`src/rtl/counter_4b_monitor.sv`:
```
// Monitor for one 4-bit counter. It runs a cycle-accurate model of the counter,
// compares the counter's registered outputs every cycle and keeps error statistics.
module counter_4b_monitor #(
  parameter int ERR_W       = 8,
  parameter bit STOP_ON_ERR = 1'b0
) (
  input  logic             clk,
  input  logic             reset,
  input  logic             mon_enable,
  input  logic [1:0]       mon_mode,
  input  logic [3:0]       mon_D,
  input  logic [3:0]       mon_Q,
  input  logic             mon_load,
  input  logic             mon_rco,
  output logic             err_pulse,
  output logic [ERR_W-1:0] err_count,
  output logic [ERR_W-1:0] chk_count,
  output logic [5:0]       first_exp,
  output logic [5:0]       first_obs,
  output logic             fail
);

  localparam logic [1:0] IDLE  = 2'd0;
  localparam logic [1:0] TRACK = 2'd1;
  localparam logic [1:0] HALT  = 2'd2;

  logic [1:0]       r_state;
  logic [3:0]       r_expQ;
  logic             r_expLoad;
  logic             r_expRco;
  logic             r_errPulse;
  logic [ERR_W-1:0] r_errCount;
  logic [ERR_W-1:0] r_chkCount;
  logic [5:0]       r_firstExp;
  logic [5:0]       r_firstObs;
  logic             r_fail;

  logic [3:0] w_nextQ;
  logic       w_nextLoad;
  logic       w_nextRco;
  logic [4:0] w_sumUp3;
  logic [5:0] w_expVec;
  logic [5:0] w_obsVec;
  logic       w_mismatch;
  logic       w_errMax;
  logic       w_chkMax;

  // Next model state follows the counter's own rules from the sampled stimulus.
  always_comb begin
    w_sumUp3   = {1'b0, r_expQ} + 5'd3;
    w_nextQ    = r_expQ;
    w_nextLoad = 1'b0;
    w_nextRco  = 1'b0;
    if (mon_enable) begin
      case (mon_mode)
        2'b00: begin
          w_nextQ   = r_expQ + 4'd1;
          w_nextRco = (r_expQ == 4'hF);
        end
        2'b01: begin
          w_nextQ   = r_expQ - 4'd1;
          w_nextRco = (r_expQ == 4'h0);
        end
        2'b10: begin
          w_nextQ   = w_sumUp3[3:0];
          w_nextRco = w_sumUp3[4];
        end
        default: begin
          w_nextQ    = mon_D;
          w_nextLoad = 1'b1;
        end
      endcase
    end
  end

  // Case-inequality so that X/Z on the observed outputs is flagged as a mismatch.
  assign w_expVec   = {r_expLoad, r_expRco, r_expQ};
  assign w_obsVec   = {mon_load, mon_rco, mon_Q};
  assign w_mismatch = (w_obsVec !== w_expVec);
  assign w_errMax   = (r_errCount == {ERR_W{1'b1}});
  assign w_chkMax   = (r_chkCount == {ERR_W{1'b1}});

  always_ff @(posedge clk or posedge reset) begin
    if (reset) begin
      r_state    <= IDLE;
      r_expQ     <= 4'd0;
      r_expLoad  <= 1'b0;
      r_expRco   <= 1'b0;
      r_errPulse <= 1'b0;
      r_errCount <= '0;
      r_chkCount <= '0;
      r_firstExp <= 6'd0;
      r_firstObs <= 6'd0;
      r_fail     <= 1'b0;
    end else begin
      r_errPulse <= 1'b0;
      case (r_state)
        IDLE: begin
          r_expQ    <= w_nextQ;
          r_expLoad <= w_nextLoad;
          r_expRco  <= w_nextRco;
          r_state   <= TRACK;
        end
        TRACK: begin
          if (!w_chkMax) r_chkCount <= r_chkCount + ERR_W'(1);
          if (w_mismatch) begin
            r_errPulse <= 1'b1;
            if (!w_errMax) r_errCount <= r_errCount + ERR_W'(1);
            // Only the first failing sample is kept for debug.
            if (!r_fail) begin
              r_firstExp <= w_expVec;
              r_firstObs <= w_obsVec;
              r_fail     <= 1'b1;
              if (STOP_ON_ERR) r_state <= HALT;
            end
          end
          r_expQ    <= w_nextQ;
          r_expLoad <= w_nextLoad;
          r_expRco  <= w_nextRco;
        end
        HALT: begin
          r_state <= HALT;
        end
        default: begin
          r_state <= IDLE;
        end
      endcase
    end
  end

  assign err_pulse = r_errPulse;
  assign err_count = r_errCount;
  assign chk_count = r_chkCount;
  assign first_exp = r_firstExp;
  assign first_obs = r_firstObs;
  assign fail      = r_fail;

endmodule
```
`config.mk`:
```
export PLATFORM = asap7
export DESIGN_NAME = counter_4b_monitor
export DESIGN_NICKNAME = d
export VERILOG_FILES = /design/src/rtl/counter_4b_monitor.sv
export SDC_FILE = /design/constraint.sdc
export NUM_CORES = 1
export LEC_CHECK = 0
export BUFFER_PORTS_ARGS = -buffer_cell BUFx4_ASAP7_75t_R
export CAP_MARGIN = 15
export CORE_MARGIN = 0.5
export CORE_UTILIZATION = 40
export CORNER = BC
export CTS_CLUSTER_DIAMETER = 50
export DETAILED_ROUTE_END_ITERATION = 8
export GPL_TIMING_DRIVEN = 0
export PLACE_DENSITY = 0.73
export REMOVE_ABC_BUFFERS = 1
export SLEW_MARGIN = 20
export SYNTH_ARGS = -nofsm -noshare
export SYNTH_HDL_FRONTEND = slang
export SYNTH_SLANG_ARGS = --single-unit
```
`constraint.sdc`:
```
# times in ps, capacitances in fF
create_clock -name clk -period 220 [get_ports clk]
set_input_delay 44 -clock clk [delete_from_list [all_inputs] [get_ports clk]]
set_output_delay 44 -clock clk [all_outputs]
set_load 3 [all_outputs]
```
==> Word level (Yosys, flattened, before mapping) <==
Cells that the tools add are included.
{ "classes": {"addsub": 5, "eq_ne": 8, "n_mux": 8, "bitwise_logic": 3, "n_reduce_logical": 10} }
{ "op_table": {"columns": ["op", "n"], "rows": [
  ["$add A8 B1 Y8 const B", 2],
  ["$eq A8 B8 Y1 const B", 2],
  ["$pmux W4 S3", 1],
  ["$nex A6 B6 Y1", 1],
  ["$pmux W2 S3", 1],
  ["$reduce_and A2 Y1", 3],
  ["$reduce_and A3 Y1", 2],
  ["$add A4 B2 Y5 const B", 1],
  ["$mux W1", 5],
  ["$add A4 B1 Y4 const B", 1],
  ["$eq A2 B1 Y1 const B", 2],
  ["$eq A2 B2 Y1 const B", 2],
  ["$eq A4 B4 Y1 const B", 1],
  ["$logic_not A2 Y1", 2],
  ["$logic_not A4 Y1", 1],
  ["$sub A4 B1 Y4 const B", 1],
  ["$not A1 Y1", 3],
  ["$pmux W1 S3", 1],
  ["$reduce_or A3 Y1", 1],
  ["$reduce_or A2 Y1", 1]
]} }
{ "word_totals": {"register_bits": 38, "input_bits": 15, "out_inout_bits": 30, "wordCells": 44} }

==> Depth between registers and ports, before layout <==
Gate-level depths: netlist (run 1).
{ "logic_depth": {"ltp_word": 4, "ltp_mapped": 8, "mapped_depth_nobuf": 7} }

==> Worst setup path before layout (run 1) <==
No wires, ideal clock.
{ "synth_timing": {"path_kind": "register to register", "startpoint": "register r_expQ[1]", "endpoint": "register r_errCount[5], in the netlist err_count[5]", "setup_time_ps": 14.7, "arrival_ps": 189.4, "t_required_ps": 205.3, "path_slack_ps": 15.9, "stages_incl_launch_ff": 7, "n_path_buf": 1, "synth_period_minus_slack_ps": 204.1, "cell_sequence": "DFFASRHQNx1 -> XOR2x1 -> OA211x2 -> AO21x1 -> BUFx6f -> OR3x1 -> XNOR2x2"} }
{ "synth_between": {"elab_chain_len": 2} }
{ "synth_rtl": {"columns": ["item", "line_no", "source"], "rows": [
  ["from (decl)", "28", "logic [3:0] r_expQ;"],
  ["from (signal assigned)", "99", "r_expQ <= w_nextQ;"],
  ["from (signal assigned)", "117", "r_expQ <= w_nextQ;"],
  ["$nex A6 B6 Y1", "79", "assign w_mismatch = (w_obsVec !== w_expVec);"],
  ["$reduce_and A3 Y1 (no line)", null, null],
  ["to (signal assigned)", "108", "if (!w_errMax) r_errCount <= r_errCount + ERR_W'(1);"],
  ["to (decl)", "32", "logic [ERR_W-1:0] r_errCount;"]
]} }
Every way passes these cells.
A chain may end at the register's enable or synchronous reset.

==> Final worst setup path (run 1) <==
{ "layout_timing": {"startpoint": "register r_expQ[3]", "endpoint": "register r_firstObs[1], in the netlist first_obs[1]"} }
{ "layout_between": {"elab_chain_len": 2} }
{ "layout_rtl": {"columns": ["item", "line_no", "source"], "rows": [
  ["$nex A6 B6 Y1", "79", null],
  ["$reduce_and A3 Y1 (no line)", null, null],
  ["to (signal assigned)", "112", "r_firstObs <= w_obsVec;"],
  ["to (decl)", "35", "logic [5:0] r_firstObs;"]
]} }
Every way passes these cells.

==> flow_summary.ini, run 1 <==
[yosys]
post_synth_arst_share = 1.000
syn-cell-area_um2 = 30.41
synth_top_area_cell = DFFASRHQNx1
synth_ff_type = DFFASRHQNx1
synth.lib_cells_used.distinct = 32
synth_top_area_share = 0.4736
post_synth_main_area_contributors = DFFASRHQNx1 47%, NAND2x1 6.6%, INVx1 6.2%, OA21x2 5.0%, XNOR2x2 4.2%
synth-seq-cells = 38
synthesis.instances = 209
synth_seq_area_share = 0.4736
syn_area_per_cell_um2 = 0.1455
synth-warning-count = 1

[finish]
syn2layout_area_growth_pct = 27.95
post_route_cells_drive_above_1_share = 0.3571
n_fill_cell = 401
antenna_diode_count = 0
layout.core_utilization = 0.5213
stdcell_area_um2 = 38.91
final_net_count = 309

[sta]
period_share = 0.9615
period_needed_ps = 211.5
fin_worst_skew_ps = 3.144
timing.setup.tns_ps = 0
max-slew-margin-rel = 0.7079
final_hold_violation_count = 0
drv_slew = 0
grt_setup_unrepaired = no
whs_ps = 23.73
timing_worst_slew_pin_value_ps = 93.48
max_clock_freq_mhz = 4728
setup-violations-final = 0

[worst_setup_path]
start_kind = register
setup.worst_path.class = register to register
worst_ep_required_ps = 246
crit_path_end_kind = register
crit-reg2reg-launch = r_expQ[3]$_DFFE_PP0P_
worst_ep_arrival_time_ps = 237
timing.critical_path.slowest_cell_delay_ps = 61
path_max_fanout = 24
cell_breakdown_of_the_critical_path = XOR2x2 -> AND5x2 -> AO21x2 -> OA21x2
worstSetupStartpoint = r_expQ[3]$_DFFE_PP0P_
critical_path.n_buffers_inverters = 0
critical_path.top_delay_family = compound AO/OA/AOI/OAI gates
crit_slowest_cell = DFFASRHQNx1

[place]
place.detailed.hpwl_um = 362.6
gp_congestion = 0.4927
port_buffers = 44
dpl-instance-area_um2 = 37.47

[power_and_ir_drop]
power.share.switching = 0.3346
comb_power_share = 0.397
share_of_power_burned_in_registers = 0.367
power.total_mw = 0.7721
power_report.internal_total_mw = 0.5137
fraction_of_power_consumed_by_the_clock_network = 0.235
static-leakage-power_nw = 21.20
netSwitchingPower_mw = 0.2584
power_density_over_the_cells_mw_per_mm2 = 19840
ir_worst_vdd_mv = 4.646

[detailed_routing]
vias_per_cell = 5.601
drt_wl_total_um = 471
post_drt_wl_per_cell_um = 1.316
drcViolationCount = 0
detailedRoute.firstIterationViolations = 27
dr.pass1.iters = 4
num_vias = 2005
antenna_violating_nets_post_route = 0

[clocking]
ctsRootBufferMaster = BUFx2
htreeDepth = 2
cts-root-to-sink-buffers = 2
cts_hold_buf = 0
worst_skew_pair.late_latency_ps = 38
tritoncts = done
cts-buffers-inserted = 5
cts_sinks = 38
clkTransAtPathRegs_ps = 25

[die]
dieArea_um2 = 94.46
floorplan.die.width_um = 9.719
fp.dieH_um = 9.719
floorplan.initialDensity = 0.4074
row_count = 32
core_region_area_um2 = 74.65
pin_count = 45

[status]
run_status = complete, no violations

[job]
maxcap_viol_count = 0

[min_path]
timing.hold.worst.class = input port to register
hp-start = mon_Q[0]

[grt]
grt_start_max_net_pins = 39
via_count_of_the_first_global_routing_pass = 1964
gr-usage-all-layers = 0.06675
grt-ovfl-total = 0
grt_first_pass_wirelength_um = 842
==> state kept, by name, summed over array words and instances (netlist names) <==
signal / flops
r_expQ: 4
first_obs: 6
r_state: 2
err_count: 8
first_exp: 6
chk_count: 8
err_pulse: 1
r_expRco: 1
fail: 1
r_expLoad: 1
==> Yosys cell counts (all sizes together), types with 2 or more instances <==
cell,instances
NOR2,3
XNOR2,12
AND2,6
INV,43
AO32,2
OR3,13
DFFASRHQN,38
AND3,2
AOI21,3
OAI21,4
XOR2,5
AO21,7
NAND2,23
OA21,15
OR2,5
OR5,3
BUF,8
OR4,5
OA211,5
==> layer usage <==
metal,vias to the layer above,GRT usage,wire length [um]
M4,25,0.02833,37
M7,-,0,0
M2,1095,0.1467,176
M5,0,0.01802,14
M3,102,0.1333,243
M1,783,-,-
M6,0,0,0
==> placed cells by master (no fill, tap or decap), types with 3 or more instances in the layout <==
cell type    synthesis  final
AND2x2               6      6
AO21x1               7      6
AOI21x1              3      3
BUFx2                3      5
BUFx4                0     44
DFFASRHQNx1         38     38
INVx1               43     43
NAND2x1             23     23
NOR2x1               3      3
OA211x2              5      5
OA21x2              15     15
OAI21x1              4      4
OR2x2                3      3
OR3x1               10     10
OR3x2                3      3
OR4x1                5      5
OR5x1                3      3
TIEHIx1              1     38
XNOR2x1              4      4
XNOR2x2              8      8
XOR2x2               4      4
==> worst register-to-register path, stage delays in order (launching register included) <==
cell	delay, ps
DFFASRHQNx1	61
XOR2x2	33
AND5x2	30
AO21x2	47
OA21x2	29
==> power groups by stage <==
stage          clock (mW)  sequential, mW  combinational [mW]
6_report            0.182           0.284               0.307
5_1_grt             0.191           0.287               0.321
4_1_cts             0.185           0.285               0.305
3_5_place_dp            0           0.301               0.290
3_3_place_gp            0           0.300               0.289
2_1_floorplan           0           0.293               0.224
==> stage by stage <==
stage,std cells,worst slack [ps]
3_3_place_gp,346,-37.66
3_5_place_dp,346,-36.90
5_1_grt,358,2.039
4_1_cts,356,8.471
6_report,358,8.477
2_1_floorplan,238,-19.19
==> worst paths after layout <==
path                            slack [ps]  depth (start not counted)                  endpoint
worst max-delay path                     8                          4  first_obs[1]$_DFFE_PP0P_
worst max register to register           8                          4  first_obs[1]$_DFFE_PP0P_
worst min register to register          38                          1          fail$_DFFE_PP0P_
max in group asynchronous              133                          3  first_exp[5]$_DFFE_PP0P_
worst min-delay path                    24                          2  first_obs[0]$_DFFE_PP0P_
min in group asynchronous               26                          2       err_pulse$_DFF_PP0_
==> logic make-up (layout without fill, tap and decap cells) <==
group,Yosys count,in the layout,share of synthesized area
simple gates,62,62,0.1961
buf+inv,51,99,0.09204
compound gates,38,38,0.1337
flops,38,38,0.4736
xor+xnor,17,17,0.09204
fa+ha+maj,2,2,0.01103
other cells,1,38,0.001438
==> timing repair <==
action	CTS	global route
setup buffers	2	0
resized for setup	1	0
setup endpoints to repair	19	0
==> final cells by class <==
| class | instances | area [um^2] | area share |
|---|---|---|---|
| Tap cell | 64 | 1.866 | 0.04796 |
| Clock buffer | 7 | 0.8311 | 0.02136 |
| Inverter | 43 | 1.881 | 0.04833 |
| Clock inverter | 1 | 0.07290 | 0.001873 |
| Sequential cell | 38 | 14.41 | 0.3702 |
| Timing Repair Buffer | 48 | 5.016 | 0.1289 |
| Multi-Input combinational cell | 119 | 13.18 | 0.3387 |
| Tie cell | 38 | 1.662 | 0.04271 |
(Power assumes the default switching activity.)
==> run 2, diff against run 1 <==
--- a/config.mk
+++ b/config.mk
@@ -5,6 +5,7 @@
 export SDC_FILE = /design/constraint.sdc
 export NUM_CORES = 1
 export LEC_CHECK = 0
+export ABC_AREA = 1
 export BUFFER_PORTS_ARGS = -buffer_cell BUFx4_ASAP7_75t_R
 export CAP_MARGIN = 15
 export CORE_MARGIN = 0.5
@@ -13,7 +14,8 @@
 export CTS_CLUSTER_DIAMETER = 50
 export DETAILED_ROUTE_END_ITERATION = 8
 export GPL_TIMING_DRIVEN = 0
-export PLACE_DENSITY = 0.73
+export PLACE_DENSITY = 0.74
+export RECOVER_POWER = 25
 export REMOVE_ABC_BUFFERS = 1
 export SLEW_MARGIN = 20
 export SYNTH_ARGS = -nofsm -noshare
==> constraint.sdc (replaced) <==
# times in ps, capacitances in fF
create_clock -name clk -period 180 [get_ports clk]
set_input_delay 36 -clock clk [delete_from_list [all_inputs] [get_ports clk]]
set_output_delay 36 -clock clk [all_outputs]
set_load 3 [all_outputs]
==> run 2 against run 1 <==
  * Final area is 25% higher
  * Clock power grew 12%
  * Highest routed layer unchanged
  * Critical path depth increased by 4
  * Via count grew 24%
  * Core utilization increased by 2.2 points
  * The flow now finishes with violations (setup timing)
  * Die area up 18%
  * Critical path type unchanged
  * Synthesized cell count increased by 23%
==> flow_summary.ini, run 2 <==
[grt]
grt_start_max_net_pins = 39
grt_first_pass_wirelength_um = 1063
gr-usage-all-layers = 0.07421
via_count_of_the_first_global_routing_pass = 2397
grt-ovfl-total = 0

[yosys]
synth_ff_type = DFFASRHQNx1
synth.lib_cells_used.distinct = 27
synth_top_area_share = 0.3928
synth_most_common_cell = INVx1
synth-seq-cells = 38
post_synth_arst_share = 1.000
post_synth_main_area_contributors = DFFASRHQNx1 39%, NAND3x1 9.2%, OAI21x1 8.0%, NAND2x1 7.2%, INVx1 5.5%
synth-warning-count = 1
yosys-top-cells-count = 46 x INVx1, 38 x DFFASRHQNx1, 30 x NAND2x1
synth_top_area_cell = DFFASRHQNx1
synth_seq_area_share = 0.3928
syn_area_per_cell_um2 = 0.1421
syn-cell-area_um2 = 36.67
synthesis.instances = 258

[sta]
period_share = 1.002
setup-violations-final = 5
period_needed_ps = 180.3
worst_slack_ps = -0.3332
drv_slew = 0
max-slew-margin-rel = 0.7947
timing_worst_slew_pin_value_ps = 65.71
grt_setup_unrepaired = yes
fin_worst_skew_ps = 4.489
final_hold_violation_count = 0
max_clock_freq_mhz = 5545

[finish]
mostFrequentLayoutCells = 44 x BUFx4, 41 x INVx1, 38 x DFFASRHQNx1, 38 x TIEHIx1, 30 x NAND2x1
mostFrequentLayoutCell = BUFx4
final_net_count = 386
final-instance-count-excl-fill = 441
antenna_diode_count = 0
post_route_cells_drive_above_1_share = 0.3342
final-seq-area_um2 = 14.41
area_occupied_by_multi_input_gates_um2 = 19.68
syn2layout_area_growth_pct = 33.08
n_fill_cell = 455
layout.core_utilization = 0.5433

[worst_setup_path]
cell_breakdown_of_the_critical_path = BUFx3 -> XNOR2x2 -> NOR2x1 -> NAND2x1 -> OAI21x1 -> BUFx6f -> NOR3x2 -> NOR2x1
critical_path.top_delay_family = flip-flops
start_kind = register
setup.worst_path.class = register to register
crit_slowest_cell = DFFASRHQNx1
cp_common_cell = NOR2x1
worst_ep_required_ps = 207
critical_path.n_buffers_inverters = 2
worstSetupStartpoint = r_expQ[3]$_DFFE_PP0P_
timing.critical_path.slowest_cell_delay_ps = 52
path_max_fanout = 8
worst_ep_arrival_time_ps = 207
crit_path_end_kind = register
crit-reg2reg-launch = r_expQ[3]$_DFFE_PP0P_

[job]
maxcap_viol_count = 0

[detailed_routing]
drt_wl_total_um = 640
vias_per_cell = 5.646
num_vias = 2490
dr.pass1.iters = 4
post_drt_wl_per_cell_um = 1.451
detailedRoute.firstIterationViolations = 49
antenna_violating_nets_post_route = 0
drcViolationCount = 0

[clocking]
htreeDepth = 2
ctsRootBufferMaster = BUFx2
clkTransAtPathRegs_ps = 31
cts_hold_buf = 0
cts_sinks = 38
cts-buffers-inserted = 5
tritoncts = done
worst_skew_pair.late_latency_ps = 41
cts-root-to-sink-buffers = 2

[power_and_ir_drop]
netSwitchingPower_mw = 0.4223
power.share.switching = 0.3970
power_report.internal_total_mw = 0.6412
fraction_of_power_consumed_by_the_clock_network = 0.192
power_density_over_the_cells_mw_per_mm2 = 21790
static-leakage-power_nw = 29.25
share_of_power_burned_in_registers = 0.300
power.total_mw = 1.064
comb_power_share = 0.507
ir_worst_vdd_mv = 9.140

[min_path]
timing.hold.worst.class = input port to asynchronous set/reset pin

[place]
gp_congestion = 0.5166
place.detailed.hpwl_um = 460.7
placedCellCount = 401
port_buffers = 44

[die]
row_count = 35
fp.dieH_um = 10.57
dieArea_um2 = 111.8
floorplan.die.width_um = 10.57
floorplan.initialDensity = 0.4083
pin_count = 45
core_region_area_um2 = 89.81

[status]
run_status = complete, but fails checks
failed_checks = setup timing
[run 2: cell count changes in the layout (fill, tap and decap cells not counted), sizes merged, moves of 7 or more]
cell,delta
OR3,-13
INV,+7
OA21,-15
OAI21,+22
NAND2,+9
XOR2,+8
BUF,+28
NOR2,+20
AOI21,+10
NAND3,+21
[run 2: final cells by class]
class / instances / area share
repair buffers: 77 / 0.1628
clock inverters: 2 / 0.003884
clock buffers: 6 / 0.01225
flip-flops and latches: 38 / 0.2952
multi-input cells: 161 / 0.4033
inverters: 49 / 0.04661
well taps: 70 / 0.04183
tie cells: 38 / 0.03406
[run 2: final timing paths]
kind / slack, ps / cells past startpoint / to
max reg2reg: -0.3 / 8 / err_count[6]$_DFFE_PP0P_
min in group clk: 13 / 3 / r_expQ[1]$_DFFE_PP0P_
min reg2reg: 42 / 1 / chk_count[4]$_DFFE_PP0P_
min: 10 / 2 / err_pulse$_DFF_PP0_
max: -0.3 / 8 / err_count[6]$_DFFE_PP0P_
max in group asynchronous: 114 / 3 / chk_count[2]$_DFFE_PP0P_
[run 2: repair_timing]
| action | 4_1_cts | 5_1_grt |
|---|---|---|
| setup buffers | 21 | 9 |
| gates cloned | 1 | 0 |
| gates resized for setup | 4 | 8 |
| setup endpoints to repair | 28 | 25 |
| pin swaps | 3 | 25 |
[run 2: cells by family after synthesis]
logic type | Yosys count | share of synthesized area
simple gates | 88 | 0.2664
buf+inv | 59 | 0.08668
compound gates | 51 | 0.1590
flops | 38 | 0.3928
xor+xnor | 20 | 0.08827
fa+ha+maj | 1 | 0.005567
other cells | 1 | 0.001193
[run 2: through the flow]
step | hold slack (ps) | setup TNS, ps | instance area, um^2 | setup WS, ps
2_1_floorplan | 39.69 | -1050 | 37.30 | -52.01
3_3_place_gp | 41.59 | -1503 | 43.83 | -75.72
3_5_place_dp | 42.15 | -1315 | 44.12 | -78.12
4_1_cts | 12.23 | -0.06709 | 47.17 | -0.06709
5_1_grt | 9.056 | -75.02 | 48.80 | -6.001
6_report | 10.28 | -0.8708 | 48.80 | -0.3332
[run 2: power by group through the flow]
stage,clock (mW),combinational (mW),sequential [mW]
6_report,0.204,0.540,0.320
5_1_grt,0.217,0.561,0.322
4_1_cts,0.206,0.495,0.323
3_5_place_dp,0,0.443,0.346
3_3_place_gp,0,0.437,0.344
2_1_floorplan,0,0.353,0.340
[run 2: per-layer routing]
layer / track usage / wire length, um
M7: 0 / 0
M6: 0 / 0
M2: 0.1561 / 236
M3: 0.1606 / 344
M4: 0.01939 / 38
M5: 0.02350 / 20
==> run 3, diff against run 2 <==
--- a/config.mk
+++ b/config.mk
@@ -8,10 +8,12 @@
 export ABC_AREA = 1
 export BUFFER_PORTS_ARGS = -buffer_cell BUFx4_ASAP7_75t_R
 export CAP_MARGIN = 15
+export CORE_ASPECT_RATIO = 0.7
 export CORE_MARGIN = 0.5
 export CORE_UTILIZATION = 40
 export CORNER = BC
 export CTS_CLUSTER_DIAMETER = 50
+export CTS_CLUSTER_SIZE = 10
 export DETAILED_ROUTE_END_ITERATION = 8
 export GPL_TIMING_DRIVEN = 0
 export PLACE_DENSITY = 0.74
@@ -21,3 +23,4 @@
 export SYNTH_ARGS = -nofsm -noshare
 export SYNTH_HDL_FRONTEND = slang
 export SYNTH_SLANG_ARGS = --single-unit
+export TNS_END_PERCENT = 30
==> run 3 against run 2 <==
  * Cell count fell by 3.2%
  * The flow now finishes without violations
  * Worst hold slack got worse by 1.3 ps
  * Fmax is 2.0% higher
  * Combinational power shrank 3.9%
  * Sequential cell count did not move
  * Non-clock buffer count down 2
  * First-iteration DRC count decreased by 35%
  * Worst setup slack improved by 3.6 ps
  * Clock skew down 2.5 ps
  * Sequential share of layout area rose by 0.31 points
==> flow_summary.ini, run 3 (same netlist as run 2, synthesis figures left out) <==
[detailed_routing]
dr.pass1.iters = 3
vias_per_cell = 5.731
detailedRoute.firstIterationViolations = 32
post_drt_wl_per_cell_um = 1.466
drcViolationCount = 0
antenna_violating_nets_post_route = 0
num_vias = 2447
drt_wl_total_um = 626

[grt]
grt-ovfl-total = 0
grt_first_pass_wirelength_um = 1043
gr-usage-all-layers = 0.07391
via_count_of_the_first_global_routing_pass = 2359
grt_start_max_net_pins = 39

[die]
floorplan.initialDensity = 0.4110
dieArea_um2 = 112.1
fp.dieH_um = 9.010
floorplan.die.width_um = 12.44
row_count = 29
pin_count = 45
core_region_area_um2 = 89.22

[worst_setup_path]
path_max_fanout = 6
critical_path.top_delay_family = simple AND/OR/NAND/NOR gates
timing.critical_path.slowest_cell_delay_ps = 51
setup.worst_path.class = register to register
start_kind = register
crit_path_end_kind = register
crit_slowest_cell = DFFASRHQNx1
worst_ep_arrival_time_ps = 207
critical_path.n_buffers_inverters = 0
cell_breakdown_of_the_critical_path = NOR2x1 -> NAND3x1 -> NOR3x2 -> AOI21x1 -> XOR2x2
worst_ep_required_ps = 210

[finish]
post_route_cells_drive_above_1_share = 0.3198
layout.core_utilization = 0.5413
antenna_diode_count = 0
final-instance-count-excl-fill = 427
syn2layout_area_growth_pct = 31.69
mostFrequentLayoutCells = 47 x BUFx4, 44 x INVx1, 38 x DFFASRHQNx1, 38 x TIEHIx1, 30 x NAND2x1
final_net_count = 384
stdcell_area_um2 = 48.29
mostFrequentLayoutCell = BUFx4

[status]
run_status = complete, no violations

[place]
placedCellCount = 389
place.detailed.hpwl_um = 450
gp_congestion = 0.4996
port_buffers = 44
dpl-instance-area_um2 = 43.77
placement.setup.worst_slack_ps = -76.26

[job]
maxcap_viol_count = 0

[clocking]
tritoncts = done
cts_hold_buf = 0
cts_sinks = 38
cts-buffers-inserted = 5
ctsRootBufferMaster = BUFx4
cts-root-to-sink-buffers = 2
clkTransAtPathRegs_ps = 18
htreeDepth = 2
worst_skew_pair.late_latency_ps = 41

[sta]
fin_worst_skew_ps = 2.004
worst_slack_ps = 3.228
final_hold_violation_count = 0
max_clock_freq_mhz = 5657
period_share = 0.9821
setup-violations-final = 0
period_needed_ps = 176.8
timing_worst_slew_pin_value_ps = 62.23
grt_setup_unrepaired = yes
max-slew-margin-rel = 0.8055
drv_slew = 0

[power_and_ir_drop]
power_density_over_the_cells_mw_per_mm2 = 22390
power.total_mw = 1.081
ir_worst_vdd_mv = 5.615
static-leakage-power_nw = 29.48

[min_path]
timing.hold.worst.class = input port to asynchronous set/reset pin
run 3: changes by cell type in the layout (fill, tap and decap cells not counted), moves of 2 or more:
cell | before | now
INVx1 | 41 | 44
BUFx4f | 0 | 2
BUFx3 | 25 | 22
BUFx4 | 44 | 47
INVx2 | 7 | 4
BUFx2 | 6 | 1
BUFx6f | 5 | 7
run 3: cell type report:
class | instances | area, um^2
Fill cell | 478 | 40.93
Tap cell | 58 | 1.691
Timing Repair Buffer | 75 | 7.800
Clock buffer | 7 | 0.9185
Tie cell | 38 | 1.662
Inverter | 49 | 2.245
Clock inverter | 1 | 0.08748
Sequential cell | 38 | 14.41
Multi-Input combinational cell | 161 | 19.48
run 3: final timing paths:
check	start	to	slack (ps)	cells past startpoint
max	chk_count[1]$_DFFE_PP0P_	chk_count[5]$_DFFE_PP0P_	3	5
min	reset	err_pulse$_DFF_PP0_	9	2
max reg2reg	chk_count[1]$_DFFE_PP0P_	chk_count[5]$_DFFE_PP0P_	3	5
min reg2reg	chk_count[4]$_DFFE_PP0P_	chk_count[4]$_DFFE_PP0P_	42	1
max in group asynchronous	reset	first_exp[1]$_DFFE_PP0P_	82	4
min in group clk	mon_D[1]	r_expQ[1]$_DFFE_PP0P_	13	3
run 3: routing by layer:
layer  wire (um)  vias to the layer above  global-route usage
M7             0                        -                   0
M6             0                        0                   0
M5            13                        0             0.01773
M4            56                       26             0.02251
M3           306                      119              0.1453
M2           249                     1324              0.1755
M1             -                      978                   -
run 3: per-stage QoR:
| step | hold WS, ps | TNS (ps) |
|---|---|---|
| floorplan | 39.69 | -1050 |
| global placement | 41.63 | -1533 |
| detailed placement | 41.88 | -1381 |
| CTS | 12.15 | -3.015 |
| global route | 9.007 | -14.52 |
| finish | 9.017 | 0 |
run 3: power by group:
part | total, mW | switching, mW | internal, mW
clock network | 0.243 | 0.111 | 0.132
logic | 0.519 | 0.261 | 0.258
registers | 0.320 | 0.0358 | 0.284
total | 1.08 | 0.407 | 0.674
run 3: timing repair:
action,in CTS,in global routing
gates resized for setup,11,1
setup buffers,13,14
endpoints found under the setup margin,28,20
pin swaps,4,1
cloned,1,0
